--- src/rtl/jtag_pkg.sv ---
// Shared JTAG definitions: TAP state encoding, TAP transition function,
// host opcodes and host FSM states.
package jtag_pkg;

    localparam logic [4:0] TestLogicReset = 5'h00;
    localparam logic [4:0] RunTestOrIdle  = 5'h01;
    localparam logic [4:0] SelectDrScan   = 5'h02;
    localparam logic [4:0] SelectIrScan   = 5'h03;
    localparam logic [4:0] CaptureDr      = 5'h04;
    localparam logic [4:0] CaptureIr      = 5'h05;
    localparam logic [4:0] ShiftDr        = 5'h06;
    localparam logic [4:0] ShiftIr        = 5'h07;
    localparam logic [4:0] Exit1Dr        = 5'h08;
    localparam logic [4:0] Exit1Ir        = 5'h09;
    localparam logic [4:0] PauseDr        = 5'h0a;
    localparam logic [4:0] PauseIr        = 5'h0b;
    localparam logic [4:0] Exit2Dr        = 5'h0c;
    localparam logic [4:0] Exit2Ir        = 5'h0d;
    localparam logic [4:0] UpdateDr       = 5'h0e;
    localparam logic [4:0] UpdateIr       = 5'h0f;

    localparam logic [1:0] OP_RESET    = 2'b00;
    localparam logic [1:0] OP_IDLE     = 2'b01;
    localparam logic [1:0] OP_SHIFT_IR = 2'b10;
    localparam logic [1:0] OP_SHIFT_DR = 2'b11;

    typedef enum logic [1:0] {
        H_INIT = 2'd0,
        H_IDLE = 2'd1,
        H_RUN  = 2'd2,
        H_RSP  = 2'd3
    } host_state_t;

    function automatic logic [4:0] tap_next(input logic [4:0] s, input logic tms);
        logic [4:0] n;
        case (s)
            TestLogicReset: n = tms ? TestLogicReset : RunTestOrIdle;
            RunTestOrIdle:  n = tms ? SelectDrScan   : RunTestOrIdle;
            SelectDrScan:   n = tms ? SelectIrScan   : CaptureDr;
            SelectIrScan:   n = tms ? TestLogicReset : CaptureIr;
            CaptureDr:      n = tms ? Exit1Dr        : ShiftDr;
            CaptureIr:      n = tms ? Exit1Ir        : ShiftIr;
            ShiftDr:        n = tms ? Exit1Dr        : ShiftDr;
            ShiftIr:        n = tms ? Exit1Ir        : ShiftIr;
            Exit1Dr:        n = tms ? UpdateDr       : PauseDr;
            Exit1Ir:        n = tms ? UpdateIr       : PauseIr;
            PauseDr:        n = tms ? Exit2Dr        : PauseDr;
            PauseIr:        n = tms ? Exit2Ir        : PauseIr;
            Exit2Dr:        n = tms ? UpdateDr       : ShiftDr;
            Exit2Ir:        n = tms ? UpdateIr       : ShiftIr;
            UpdateDr:       n = tms ? SelectDrScan   : RunTestOrIdle;
            UpdateIr:       n = tms ? SelectDrScan   : RunTestOrIdle;
            default:        n = TestLogicReset;
        endcase
        return n;
    endfunction

endpackage

--- src/rtl/jtag_host_shifter.sv ---
// TDI/TDO shift datapath for jtag_host: serialises the command data LSB first
// and writes each sampled TDO bit at its own bit index.
module jtag_host_shifter
    import jtag_pkg::*;
#(
    parameter int DR_MAX = 32,
    parameter int CNT_W  = $clog2(DR_MAX + 1)
) (
    input  logic              clk,
    input  logic              rst,
    input  logic              load,
    input  logic [DR_MAX-1:0] load_data,
    input  logic [CNT_W-1:0]  load_len,
    input  logic              step,
    input  logic              tdo,
    output logic              tdi_bit,
    output logic              last,
    output logic              done,
    output logic [DR_MAX-1:0] cap
);

    logic [DR_MAX-1:0] sr;
    logic [CNT_W-1:0]  cnt;
    logic [CNT_W-1:0]  len;

    assign tdi_bit = sr[0];
    assign last    = (cnt == len - CNT_W'(1));
    assign done    = (cnt == len);

    always_ff @(posedge clk) begin
        if (rst) begin
            sr  <= '0;
            cap <= '0;
            cnt <= '0;
            len <= '0;
        end else if (load) begin
            sr  <= load_data;
            cap <= '0;
            cnt <= '0;
            len <= load_len;
        end else if (step && !done) begin
            sr  <= sr >> 1;
            cap <= cap | (DR_MAX'(tdo) << cnt);
            cnt <= cnt + CNT_W'(1);
        end
    end

endmodule

--- src/rtl/jtag_host.sv ---
// JTAG initiator: runs RESET/IDLE/SHIFT_IR/SHIFT_DR commands as two-cycle TCK
// periods on the pins and mirrors the target TAP state.
module jtag_host #(
    parameter int DR_MAX = 32,
    parameter int LEN_W  = 6
) (
    input  logic              tck,
    input  logic              trst,
    input  logic              cmd_valid,
    output logic              cmd_ready,
    input  logic [1:0]        cmd_op,
    input  logic [LEN_W-1:0]  cmd_len,
    input  logic [DR_MAX-1:0] cmd_data,
    output logic              rsp_valid,
    output logic [DR_MAX-1:0] rsp_data,
    output logic              tck_out,
    output logic              tms_out,
    output logic              tdi_out,
    input  logic              tdo_in,
    output logic [4:0]        tap_state
);
    import jtag_pkg::*;

    localparam int CNT_W = $clog2(DR_MAX + 1);
    localparam int K_W   = ((LEN_W > CNT_W) ? LEN_W : CNT_W) + 1;

    host_state_t      state, state_n;
    logic [K_W-1:0]   k, k_n, tot, tot_n, pre, pre_n, kp;
    logic [1:0]       op_r, op_n, st_op;
    logic             cur_shift, cur_shift_n;
    logic             tck_n, tms_n, tdi_n, ready_n, rsp_n;
    logic [4:0]       tap_n;
    logic             start, load, step;
    logic             sh_tdi, sh_last, sh_done;
    logic [CNT_W-1:0] n_clamp;

    always_comb begin
        if (cmd_len == '0)
            n_clamp = CNT_W'(1);
        else if (32'(cmd_len) > 32'(DR_MAX))
            n_clamp = CNT_W'(DR_MAX);
        else
            n_clamp = CNT_W'(cmd_len);
    end

    // INIT launches its own RESET sequence once; tot==0 marks "not yet launched".
    always_comb begin
        start = 1'b0;
        st_op = cmd_op;
        if (state == H_INIT && tot == '0) begin
            start = 1'b1;
            st_op = OP_RESET;
        end else if ((state == H_IDLE || state == H_RSP) && cmd_valid) begin
            start = 1'b1;
        end
    end

    always_comb begin
        state_n     = state;
        k_n         = k;
        tot_n       = tot;
        pre_n       = pre;
        op_n        = op_r;
        cur_shift_n = cur_shift;
        tck_n       = tck_out;
        tms_n       = tms_out;
        tdi_n       = tdi_out;
        ready_n     = cmd_ready;
        rsp_n       = 1'b0;
        tap_n       = tap_state;
        load        = 1'b0;
        step        = 1'b0;
        kp          = k + K_W'(1);

        if (start) begin
            load        = 1'b1;
            op_n        = st_op;
            k_n         = '0;
            cur_shift_n = 1'b0;
            tck_n       = 1'b0;
            tdi_n       = 1'b0;
            case (st_op)
                OP_RESET: begin tot_n = K_W'(6); pre_n = '0; tms_n = 1'b1; end
                OP_IDLE: begin tot_n = K_W'(cmd_len); pre_n = '0; tms_n = 1'b0; end
                OP_SHIFT_IR: begin tot_n = K_W'(n_clamp) + K_W'(6); pre_n = K_W'(4); tms_n = 1'b1; end
                default: begin tot_n = K_W'(n_clamp) + K_W'(5); pre_n = K_W'(3); tms_n = 1'b1; end
            endcase
            if (st_op == OP_IDLE && cmd_len == '0) begin
                state_n = H_RSP;
                rsp_n   = 1'b1;
                ready_n = 1'b1;
            end else begin
                state_n = (state == H_INIT) ? H_INIT : H_RUN;
                ready_n = 1'b0;
            end
        end else if (state == H_RUN || state == H_INIT) begin
            if (!tck_out) begin
                // Rising TCK: target moves state and we take its TDO bit.
                tck_n = 1'b1;
                tap_n = tap_next(tap_state, tms_out);
                step  = cur_shift;
            end else if (k == tot - K_W'(1)) begin
                tck_n       = 1'b0;
                tms_n       = 1'b0;
                tdi_n       = 1'b0;
                cur_shift_n = 1'b0;
                ready_n     = 1'b1;
                if (state == H_INIT) begin
                    state_n = H_IDLE;
                end else begin
                    state_n = H_RSP;
                    rsp_n   = 1'b1;
                end
            end else begin
                k_n   = kp;
                tck_n = 1'b0;
                if (op_r[1] && kp >= pre && !sh_done) begin
                    cur_shift_n = 1'b1;
                    tms_n       = sh_last;
                    tdi_n       = sh_tdi;
                end else begin
                    cur_shift_n = 1'b0;
                    tdi_n       = 1'b0;
                    case (op_r)
                        OP_RESET: tms_n = (kp < K_W'(5));
                        OP_IDLE:  tms_n = 1'b0;
                        default:  tms_n = (kp < pre) ? (op_r == OP_SHIFT_IR && kp == K_W'(1))
                                                     : (kp == tot - K_W'(2));
                    endcase
                end
            end
        end else if (state == H_RSP) begin
            state_n = H_IDLE;
        end
    end

    always_ff @(posedge tck) begin
        if (trst) begin
            state     <= H_INIT;
            k         <= '0;
            tot       <= '0;
            pre       <= '0;
            op_r      <= OP_RESET;
            cur_shift <= 1'b0;
            tck_out   <= 1'b0;
            tms_out   <= 1'b1;
            tdi_out   <= 1'b0;
            cmd_ready <= 1'b0;
            rsp_valid <= 1'b0;
            tap_state <= TestLogicReset;
        end else begin
            state     <= state_n;
            k         <= k_n;
            tot       <= tot_n;
            pre       <= pre_n;
            op_r      <= op_n;
            cur_shift <= cur_shift_n;
            tck_out   <= tck_n;
            tms_out   <= tms_n;
            tdi_out   <= tdi_n;
            cmd_ready <= ready_n;
            rsp_valid <= rsp_n;
            tap_state <= tap_n;
        end
    end

    jtag_host_shifter #(
        .DR_MAX (DR_MAX),
        .CNT_W  (CNT_W)
    ) u_shifter (
        .clk       (tck),
        .rst       (trst),
        .load      (load),
        .load_data (cmd_data),
        .load_len  (n_clamp),
        .step      (step),
        .tdo       (tdo_in),
        .tdi_bit   (sh_tdi),
        .last      (sh_last),
        .done      (sh_done),
        .cap       (rsp_data)
    );

endmodule

--- config.mk ---
export PLATFORM = ihp-sg13g2
export DESIGN_NAME = jtag_host
export DESIGN_NICKNAME = d
export VERILOG_FILES = /design/src/rtl/jtag_pkg.sv /design/src/rtl/jtag_host_shifter.sv /design/src/rtl/jtag_host.sv
export SDC_FILE = /design/constraint.sdc
export NUM_CORES = 1
export LEC_CHECK = 0
export BUFFER_PORTS_ARGS = -buffer_cell sg13g2_buf_2
export CAP_MARGIN = 20
export CORE_MARGIN = 24
export CORE_UTILIZATION = 58
export DETAILED_ROUTE_END_ITERATION = 16
export GPL_ROUTABILITY_DRIVEN = 1
export PLACE_DENSITY = 0.82
export SETUP_SLACK_MARGIN = 0.02
export SYNTH_ARGS = -nofsm -noshare
export SYNTH_HDL_FRONTEND = slang
export SYNTH_SLANG_ARGS = --single-unit
export TNS_END_PERCENT = 10
--- constraint.sdc ---
create_clock -name tck -period 2.1 [get_ports tck]
set_clock_uncertainty 0.05 [all_clocks]
set_input_delay 0 -clock tck [delete_from_list [all_inputs] [get_ports tck]]
set_output_delay 0 -clock tck [all_outputs]
set_load 0.005 [all_outputs]
==> flow_metrics.py, run 1 <==
metrics = {
    "layout": {
        "fin_nets": 981,
        "final_cell_count_no_fill": 942,
        "final_layout_size_suffix_gt1_share_pct": 12.00,
        "fillers": 823,
        "fin_area_um2": 13310,
        "area_growth_pct": 21.85,
        "final_util_pct": 73.56,
        "antennaDiodeCount": 0,
        "final_cell_mix": "106 x nor2_1, 105 x dfrbpq_1, 105 x tiehi, 89 x buf_2, 63 x nand2_1",
        "final_common_cell": "nor2_1",
    },
    "floorplan": {
        "num_rows": 35,
        "die_w_um": 185.3,
        "design.die.area_um2": 34320,
        "die_y_um": 185.3,
        "ios": 86,
        "taps": 0,
        "initial_utilization_pct": 60.37,
        "core_um2": 18100,
    },
    "route": {
        "routed_wl_um": 21540,
        "drcViolationCount": 0,
        "vias_per_cell": 5.758,
        "route.detailed.wl_per_inst_um": 22.86,
        "drtAntennaViolNets": 0,
        "firstDrtPassIters": 5,
        "drt_iter0_drc": 306,
        "vias": 5424,
    },
    "cts": {
        "clk_pin_slew_ns": 0.04,
        "clock-sinks": 105,
        "cts_setup_buffers": 0,
        "cts.repair.resized": 0,
        "cts_max_level": 4,
        "clock_latency_ns": 0.34,
        "cts_tree": "done",
        "cts-root-buf": "buf_4",
        "clockBufferDepth": 2,
        "cts_buffers": 17,
    },
    "worst_setup_path": {
        "worstPathMaxFanout": 8,
        "r2r_cells": 8,
        "end_kind": "flop",
        "critPathKind": "flop to flop",
        "reg2reg_slack_ns": 0.23,
        "cp.arrival_ns": 2.04,
        "regToRegStartpoint": "tot[2]",
        "startpoint": "tot[2]",
        "r2r-end": "tot[5]",
        "cp_data_required_time_ns": 2.27,
        "startpoint_type": "flop",
    },
    "global_routing": {
        "grt_pass1_vias": 5422,
        "grt_use_total_pct": 8.746,
        "grt_max_degree": 17,
        "grt_overflow": 0,
        "grt_pass1_wl_um": 34770,
        "antenna_found_initial": 0,
    },
    "min_path": {
        "whs_path_depth": 5,
        "worstHoldEndpoint": "pre[2]",
        "min_path_type": "input port to flop",
        "hold_start": "cmd_op[0]",
    },
    "synthesis": {
        "synthesis.area_um2": 10930,
        "synth_top_area_share_pct": 47.08,
        "synth_comb_area_leader": "simple AND/OR/NAND/NOR gates",
        "synth_seq_area_share_pct": 47.08,
        "synth_top_cell_by_area": "dfrbpq_1",
        "syn_avg_cell_area_um2": 15.74,
        "synth-warning-count": 1,
        "synth_cell_types": 35,
        "ys_top_cells_by_area": "dfrbpq_1 47%, nor2_1 7.0%, mux2_1 6.1%",
        "synth-simple-area-share_pct": 24.88,
        "synth_compound_area_share_pct": 10.86,
        "synth_cells": 694,
        "synth_xor_area_share_pct": 3.454,
        "ys_ff_latch": 105,
        "synth_mux_area_share_pct": 6.144,
    },
    "timing": {
        "tightestPinTransition_ns": 0.2923,
        "setup_viol": 0,
        "slew_headroom_pct": 88.34,
        "clock.fmax_mhz": 534.9,
        "fin_crit_ns": 1.869,
        "finalSetupTns_ns": 0,
        "fanout_violations": 1,
        "final_hold_viol_count": 0,
        "finalCritPeriodShare_pct": 89.02,
        "drv_slew": 0,
        "rsz0062_at_grt": "no",
    },
    "power": {
        "seq_power_share_pct": 50.1,
        "combPwrFrac_pct": 34.7,
        "switching_power_mw": 2.136,
        "p_clk_share_pct": 15.2,
        "power_leakage_nw": 375.9,
        "p_sw_share_pct": 30.18,
        "peakVddDrop_uv": 8220,
        "finalPower_mw": 7.079,
        "intPower_mw": 4.942,
        "powerDensity_nw_per_um2": 531.7,
    },
    "run_status": {
        "outcome": "finished, violations left",
        "failed_checks": "max-fanout violations",
    },
    "placed_design": {
        "place.gp.congestion": 0.5310,
        "port-buffer-count": 84,
        "dp_hpwl_um": 15920,
        "dp.cells": 875,
        "place_area_um2": 12180,
    },
    "job": {
        "drv_cap": 0,
    },
}
critical path, stage by stage, from the launching register on:
cell and delay (ns):
dfrbpq_1 0.24, or4_2 0.28, nor4_2 0.23, a21o_1 0.22, buf_1 0.17, o21ai_1 0.07, a21oi_1 0.08, dlygate4sd3_1 0.38
nor2_1 0.04
layer usage:
metal | vias up | GRT usage [%] | wire length [um]
Metal5 | - | 0 | 0
Metal4 | 0 | 0.07924 | 1074
Metal3 | 203 | 12.70 | 8973
Metal2 | 2412 | 23.42 | 11490
Metal1 | 2809 | - | -
sequential cells by signal, summed over array words and instances (netlist names):
signal and count:
cmd_ready 1, cur_shift 1, k 7, op_r 2, pre 2, rsp_valid 1, state 2, tap_state 4
tck_out 1, tdi_out 1, tms_out 1, tot 6, u_shifter.cap 32, u_shifter.cnt 6, u_shifter.len 6, u_shifter.sr 32
cell families after synthesis:
logic type / after synthesis
simple gates: 317
compound gates: 122
flops: 105
buf+inv: 85
mux: 37
xor+xnor: 26
other cells: 2
cells in the mapped netlist, drive strengths merged:
cell type / count
nor2: 107
dfrbpq: 105
buf: 65
nand2: 64
o21ai: 62
nor3: 46
a21oi: 39
mux2: 37
nand2b: 27
inv: 20
xnor2: 19
nand3: 14
nor2b: 12
nand3b: 11
a221oi: 9
nand4: 9
nor4: 8
a22oi: 7
xor2: 7
or2: 6
a21o: 5
or4: 5
and3: 4
and2: 2
and4: 1
or3: 1
tiehi: 1
tielo: 1
worst max path at each step:
stage                       endpoint  slack [ns]
finish                        tot[5]        0.23
global route        u_shifter.sr[16]        0.09
CTS                           tot[5]        0.27
detailed placement  u_shifter.sr[16]        0.31
global placement    u_shifter.sr[16]        0.42
floorplan           u_shifter.sr[10]        0.64
area by class of cell:
class                      count  area [um^2]  area share [%]
clock inverter                 7        38.10          0.2862
clock buffer                  17        391.9           2.944
tie                          106        769.3           5.778
timing repair buffer         185         1909           14.34
inverter                      20        108.9          0.8177
sequential                   105         5144           38.63
multi-input combinational    502         4953           37.20
power by group through the flow:
stage                     combinational (mW)  sequential, mW  clock, mW
final                                   2.45            3.55       1.08
after CTS                               2.41            3.55       1.11
after floorplan                         1.98            3.48          0
after global routing                    2.77            3.59       1.18
after detailed placement                2.32            3.58          0
after global placement                  2.24            3.56          0
through the flow:
step	hold WS, ns	worst slack, ns
final	0.03695	0.2306
after detailed placement	0.1288	0.3128
after CTS	0.01694	0.2660
after global routing	0.03308	0.08611
after floorplan	0.05576	0.6433
after global placement	0.1262	0.4217
timing repair:
| action | in CTS | in global routing |
|---|---|---|
| endpoints found under the setup margin | 0 | 0 |
| endpoints found under the hold margin | 51 | 0 |
| hold buffers | 43 | 0 |
(Power assumes the default switching activity.)
==> run 2, diff against run 1 <==
Settings changed: CORE_ASPECT_RATIO set to 1.4.
==> flow_metrics.py, run 2 (synthesis results as in run 1) <==
metrics = {
    "power": {
        "seq_power_share_pct": 45.4,
        "switching_power_mw": 2.278,
        "combPwrFrac_pct": 32.5,
        "p_sw_share_pct": 29.19,
        "power_leakage_nw": 381.1,
        "peakVddDrop_uv": 9907,
        "p_clk_share_pct": 22.0,
        "powerDensity_nw_per_um2": 569.9,
        "intPower_mw": 5.528,
    },
    "timing": {
        "drv_slew": 0,
        "fin_crit_ns": 1.917,
        "clock.fmax_mhz": 521.6,
        "rsz0062_at_grt": "no",
        "fanout_violations": 1,
        "setup_slack_ns": 0.1829,
        "tightestPinTransition_ns": 0.3696,
        "slew_headroom_pct": 85.26,
        "setup_viol": 0,
        "finalSetupTns_ns": 0,
        "final_hold_viol_count": 0,
        "finalCritPeriodShare_pct": 91.29,
    },
    "placed_design": {
        "dp.cells": 876,
        "dp_hpwl_um": 16220,
        "place.gp.congestion": 0.5302,
        "place_ws_ns": 0.2482,
        "port-buffer-count": 84,
    },
    "global_routing": {
        "grt_pass1_vias": 5403,
        "grt_overflow": 0,
        "grt_use_total_pct": 8.754,
        "antenna_found_initial": 0,
        "grt_pass1_wl_um": 35090,
        "grt_max_degree": 17,
    },
    "route": {
        "vias_per_cell": 5.818,
        "drt_iter0_drc": 332,
        "drtAntennaViolNets": 0,
        "routed_wl_um": 22100,
        "drcViolationCount": 0,
        "route.detailed.wl_per_inst_um": 23.38,
        "firstDrtPassIters": 5,
        "vias": 5498,
    },
    "floorplan": {
        "initial_utilization_pct": 59.49,
        "num_rows": 42,
        "ios": 86,
        "core_um2": 18370,
        "design.die.area_um2": 34510,
        "die_w_um": 164,
        "die_y_um": 210.4,
        "taps": 0,
    },
    "layout": {
        "final_common_cell": "nor2_1",
        "fin_nets": 984,
        "final_layout_size_suffix_gt1_share_pct": 12.17,
        "area_growth_pct": 25.36,
        "antennaDiodeCount": 0,
        "final_cell_count_no_fill": 945,
        "reg_top3": "u_shifter.cap x32, u_shifter.sr x32, k x7",
        "final_util_pct": 74.58,
        "final_cell_mix": "106 x nor2_1, 105 x tiehi, 104 x dfrbpq_1, 87 x buf_2, 63 x nand2_1",
    },
    "cts": {
        "clock-sinks": 105,
        "clock_latency_ns": 0.30,
        "cts_buffers": 17,
        "cts_max_level": 4,
        "clockBufferDepth": 2,
        "cts-root-buf": "buf_8",
        "clk_pin_slew_ns": 0.03,
        "cts_tree": "done",
    },
    "run_status": {
        "failed_checks": "max-fanout violations",
        "outcome": "finished, violations left",
    },
    "worst_setup_path": {
        "worstPathMaxFanout": 8,
        "end_kind": "flop",
        "startpoint_type": "flop",
        "critPathKind": "flop to flop",
        "cp_data_required_time_ns": 2.23,
        "cp.arrival_ns": 2.04,
    },
    "job": {
        "drv_cap": 0,
    },
    "min_path": {
        "min_path_type": "input port to flop",
    },
}
## run 2: cell count changes in the layout (fill, tap and decap cells not counted), sizes merged
cell / change
buf: +4
dlygate4sd3: -1
## run 2: worst paths after layout
kind              cells after the start             start  slack [ns]          endpoint
setup / recovery                      9            tot[2]        0.18  u_shifter.sr[14]
hold / removal                        4         cmd_op[0]        0.07           op_r[0]
setup reg to reg                      9            tot[2]        0.18  u_shifter.sr[14]
hold reg to reg                       2  u_shifter.cap[4]        0.23  u_shifter.cap[4]
## run 2: cell type report
cell class,count,area (um^2)
clock buffers,17,749.3
clock inverters,7,38.10
fillers,813,4668
inverters,20,108.9
multi-input cells,502,4975
flip-flops and latches,105,5146
tie cells,106,769.3
repair buffers,188,1911
## run 2: power by group through the flow
stage / clock network, mW / logic (mW) / registers [mW]
2_1_floorplan: 0 / 1.98 / 3.48
3_3_place_gp: 0 / 2.26 / 3.55
3_5_place_dp: 0 / 2.35 / 3.57
4_1_cts: 1.75 / 2.43 / 3.55
5_1_grt: 1.82 / 2.84 / 3.58
6_report: 1.72 / 2.54 / 3.55
## run 2: routing by layer
layer	vias to the layer above	wire, um	track usage [%]
Metal1	2828	-	-
Metal2	2463	12620	24.59
Metal3	207	8451	11.61
Metal4	0	1026	0.1281
Metal5	-	0	0
## run 2: worst max-delay path, stage by stage, from the launching register on
cell           delay [ns]
dfrbpq_1             0.26
or4_2                0.17
nor3_2               0.06
nor3_2               0.17
and3_1               0.26
buf_4                0.17
mux2_1               0.17
nor2_1               0.07
nor3_1               0.05
dlygate4sd3_1        0.39
## run 2: what timing repair did
item,4_1_cts,5_1_grt
hold buffers,42,0
hold endpoints to repair,47,0
gates resized for setup,0,5
endpoints found under the setup margin,0,2
setup buffers,0,3
## run 2: per-stage QoR
step	area [um^2]	hold slack, ns	total power, mW
floorplan	11680	0.05576	5.459
global placement	12180	0.1256	5.814
detailed placement	12180	0.1393	5.917
CTS	13650	0.05223	7.726
global route	13700	0.08246	8.237
finish	13700	0.06999	7.807
==> run 3, diff against run 2 <==
Settings changed: PLACE_DENSITY 0.82 to 0.89.
==> flow_metrics.py, run 3 (synthesis results as in run 1) <==
metrics = {
    "cts": {
        "cts_buffers": 17,
        "clock_latency_ns": 0.29,
        "cts-root-buf": "buf_8",
        "cts_tree": "done",
        "cts_max_level": 4,
        "clk_pin_slew_ns": 0.03,
        "clock-sinks": 105,
        "clockBufferDepth": 2,
    },
    "job": {
        "drv_cap": 0,
    },
    "floorplan": {
        "num_rows": 42,
        "initial_utilization_pct": 59.49,
        "die_y_um": 210.4,
        "ios": 86,
        "design.die.area_um2": 34510,
        "die_w_um": 164,
        "core_um2": 18370,
        "taps": 0,
    },
    "worst_setup_path": {
        "critPathKind": "flop to flop",
        "critPathTopFamily": "simple AND/OR/NAND/NOR gates",
        "end_kind": "flop",
        "startpoint_type": "flop",
        "reg2reg_slack_ns": 0.14,
        "cpMostUsedCell": "nor3_1",
        "slowest_delay_ns": 0.39,
        "cp_cell_sequence": "or4_2 > nor3_1 > nor3_1 > and3_2 > buf_8 > mux2_1 > nor2_1 > nor3_1 > dlygate4sd3_1",
        "cp.arrival_ns": 2.09,
        "critPathSlowestCell": "dlygate4sd3_1",
        "r2r_cells": 9,
        "worstPathMaxFanout": 8,
        "cp_num_buf_inv": 2,
        "r2r-end": "u_shifter.sr[12]",
        "cp_data_required_time_ns": 2.22,
        "startpoint": "tot[2]",
        "regToRegStartpoint": "tot[2]",
    },
    "global_routing": {
        "grt.busiest_layer": "Metal2",
        "grt_use_total_pct": 9.058,
        "grt_max_degree": 17,
        "grt_pass1_wl_um": 35910,
        "gr-usage-metal2_pct": 25.12,
        "metal3_usage_pct": 11.80,
        "grt_overflow": 0,
        "use_metal4_pct": 0.7175,
        "antenna_found_initial": 0,
        "grt_pass1_vias": 5298,
    },
    "timing": {
        "drv_slew": 0,
        "finalCritPeriodShare_pct": 93.44,
        "clock.fmax_mhz": 509.6,
        "finalSetupTns_ns": 0,
        "final_hold_viol_count": 0,
        "fin_crit_ns": 1.962,
        "rsz0062_at_grt": "no",
        "slew_headroom_pct": 87.04,
        "setup_viol": 0,
        "tightestPinTransition_ns": 0.3251,
        "fanout_violations": 1,
    },
    "power": {
        "switching_power_mw": 2.327,
        "power_leakage_nw": 381.6,
        "combPwrFrac_pct": 32.5,
        "peakVddDrop_uv": 6293,
        "p_clk_share_pct": 22.1,
        "seq_power_share_pct": 45.4,
        "powerDensity_nw_per_um2": 572.7,
        "finalPower_mw": 7.843,
        "p_sw_share_pct": 29.67,
        "intPower_mw": 5.515,
    },
    "layout": {
        "final_layout_size_suffix_gt1_share_pct": 11.98,
        "fillers": 812,
        "final_util_pct": 74.56,
        "final_common_cell": "nor2_1",
        "antennaDiodeCount": 0,
        "fin_nets": 982,
        "reg_top3": "u_shifter.cap x32, u_shifter.sr x32, k x7",
        "final_cell_mix": "106 x nor2_1, 105 x dfrbpq_1, 105 x tiehi, 88 x buf_2, 63 x nand2_1",
        "final_cell_count_no_fill": 943,
        "area_growth_pct": 25.32,
    },
    "min_path": {
        "worstHoldEndpoint": "op_r[0]",
        "whs_path_depth": 4,
        "hold_start": "cmd_op[0]",
        "min_path_type": "input port to flop",
    },
    "placed_design": {
        "port-buffer-count": 84,
        "dp_hpwl_um": 15600,
        "dp.cells": 873,
        "place.gp.congestion": 0.5228,
    },
    "route": {
        "drtAntennaViolNets": 0,
        "drcViolationCount": 0,
        "vias_per_cell": 5.806,
        "route.detailed.wl_per_inst_um": 24.41,
        "drt_iter0_drc": 311,
        "firstDrtPassIters": 4,
        "vias": 5475,
        "routed_wl_um": 23020,
    },
    "run_status": {
        "outcome": "finished, violations left",
        "failed_checks": "max-fanout violations",
    },
}
-- run 3: cell count changes in the layout (fill, tap and decap cells not counted), moves of 2 or more --
| cell | delta |
|---|---|
| nor3_2 | -2 |
| buf_1 | -5 |
| nor3_1 | +2 |
| dlygate4sd3_1 | +2 |
-- run 3: worst reg2reg max path, stage by stage (launching register included) --
cell,delay (ns)
dfrbpq_1,0.25
or4_2,0.16
nor3_1,0.06
nor3_1,0.25
and3_2,0.30
buf_8,0.12
mux2_1,0.15
nor2_1,0.07
nor3_1,0.05
dlygate4sd3_1,0.39
-- run 3: worst max path at each step --
| stage | depth (start not counted) | endpoint | slack (ns) |
|---|---|---|---|
| 2_1_floorplan | 11 | u_shifter.sr[10] | 0.64 |
| 3_3_place_gp | 9 | u_shifter.sr[27] | 0.35 |
| 3_5_place_dp | 9 | u_shifter.sr[3] | 0.25 |
| 4_1_cts | 8 | u_shifter.sr[12] | 0.04 |
| 5_1_grt | 9 | u_shifter.sr[12] | 0.03 |
| 6_report | 9 | u_shifter.sr[12] | 0.14 |
-- run 3: per-layer routing --
layer	share of wire, %	routed length [um]
Metal2	56	12820
Metal3	38	8740
Metal4	6.3	1458
Metal5	0.026	6
-- run 3: cell type report --
cell class	instances	area, um^2	share of cell area, %
Clock inverter	7	38.10	0.2783
Clock buffer	17	749.3	5.472
Tie cell	106	769.3	5.618
Sequential cell	105	5144	37.56
Multi-Input combinational cell	502	4959	36.21
Timing Repair Buffer	186	1925	14.06
Inverter	20	108.9	0.7950
-- run 3: stage by stage --
stage / cell area, um^2 / hold slack, ns / worst slack (ns)
floorplan: 11680 / 0.05576 / 0.6433
finish: 13690 / 0.03373 / 0.1377
global placement: 12170 / 0.1389 / 0.3520
CTS: 13670 / 0.01982 / 0.04410
global route: 13690 / 0.06440 / 0.03423
detailed placement: 12170 / 0.1413 / 0.2496
-- run 3: power by group through the flow --
stage	Combinational (mW)	Clock [mW]	Sequential [mW]
after detailed placement	2.33	0	3.58
after global placement	2.26	0	3.56
after floorplan	1.98	0	3.48
final	2.55	1.73	3.56
after global routing	2.81	1.82	3.59
after CTS	2.43	1.76	3.56
-- run 3: timing repair --
item | CTS | global route
setup endpoints to repair | 0 | 1
hold endpoints to repair | 47 | 0
hold buffers | 44 | 0
setup buffers | 0 | 2
resized for setup | 0 | 2
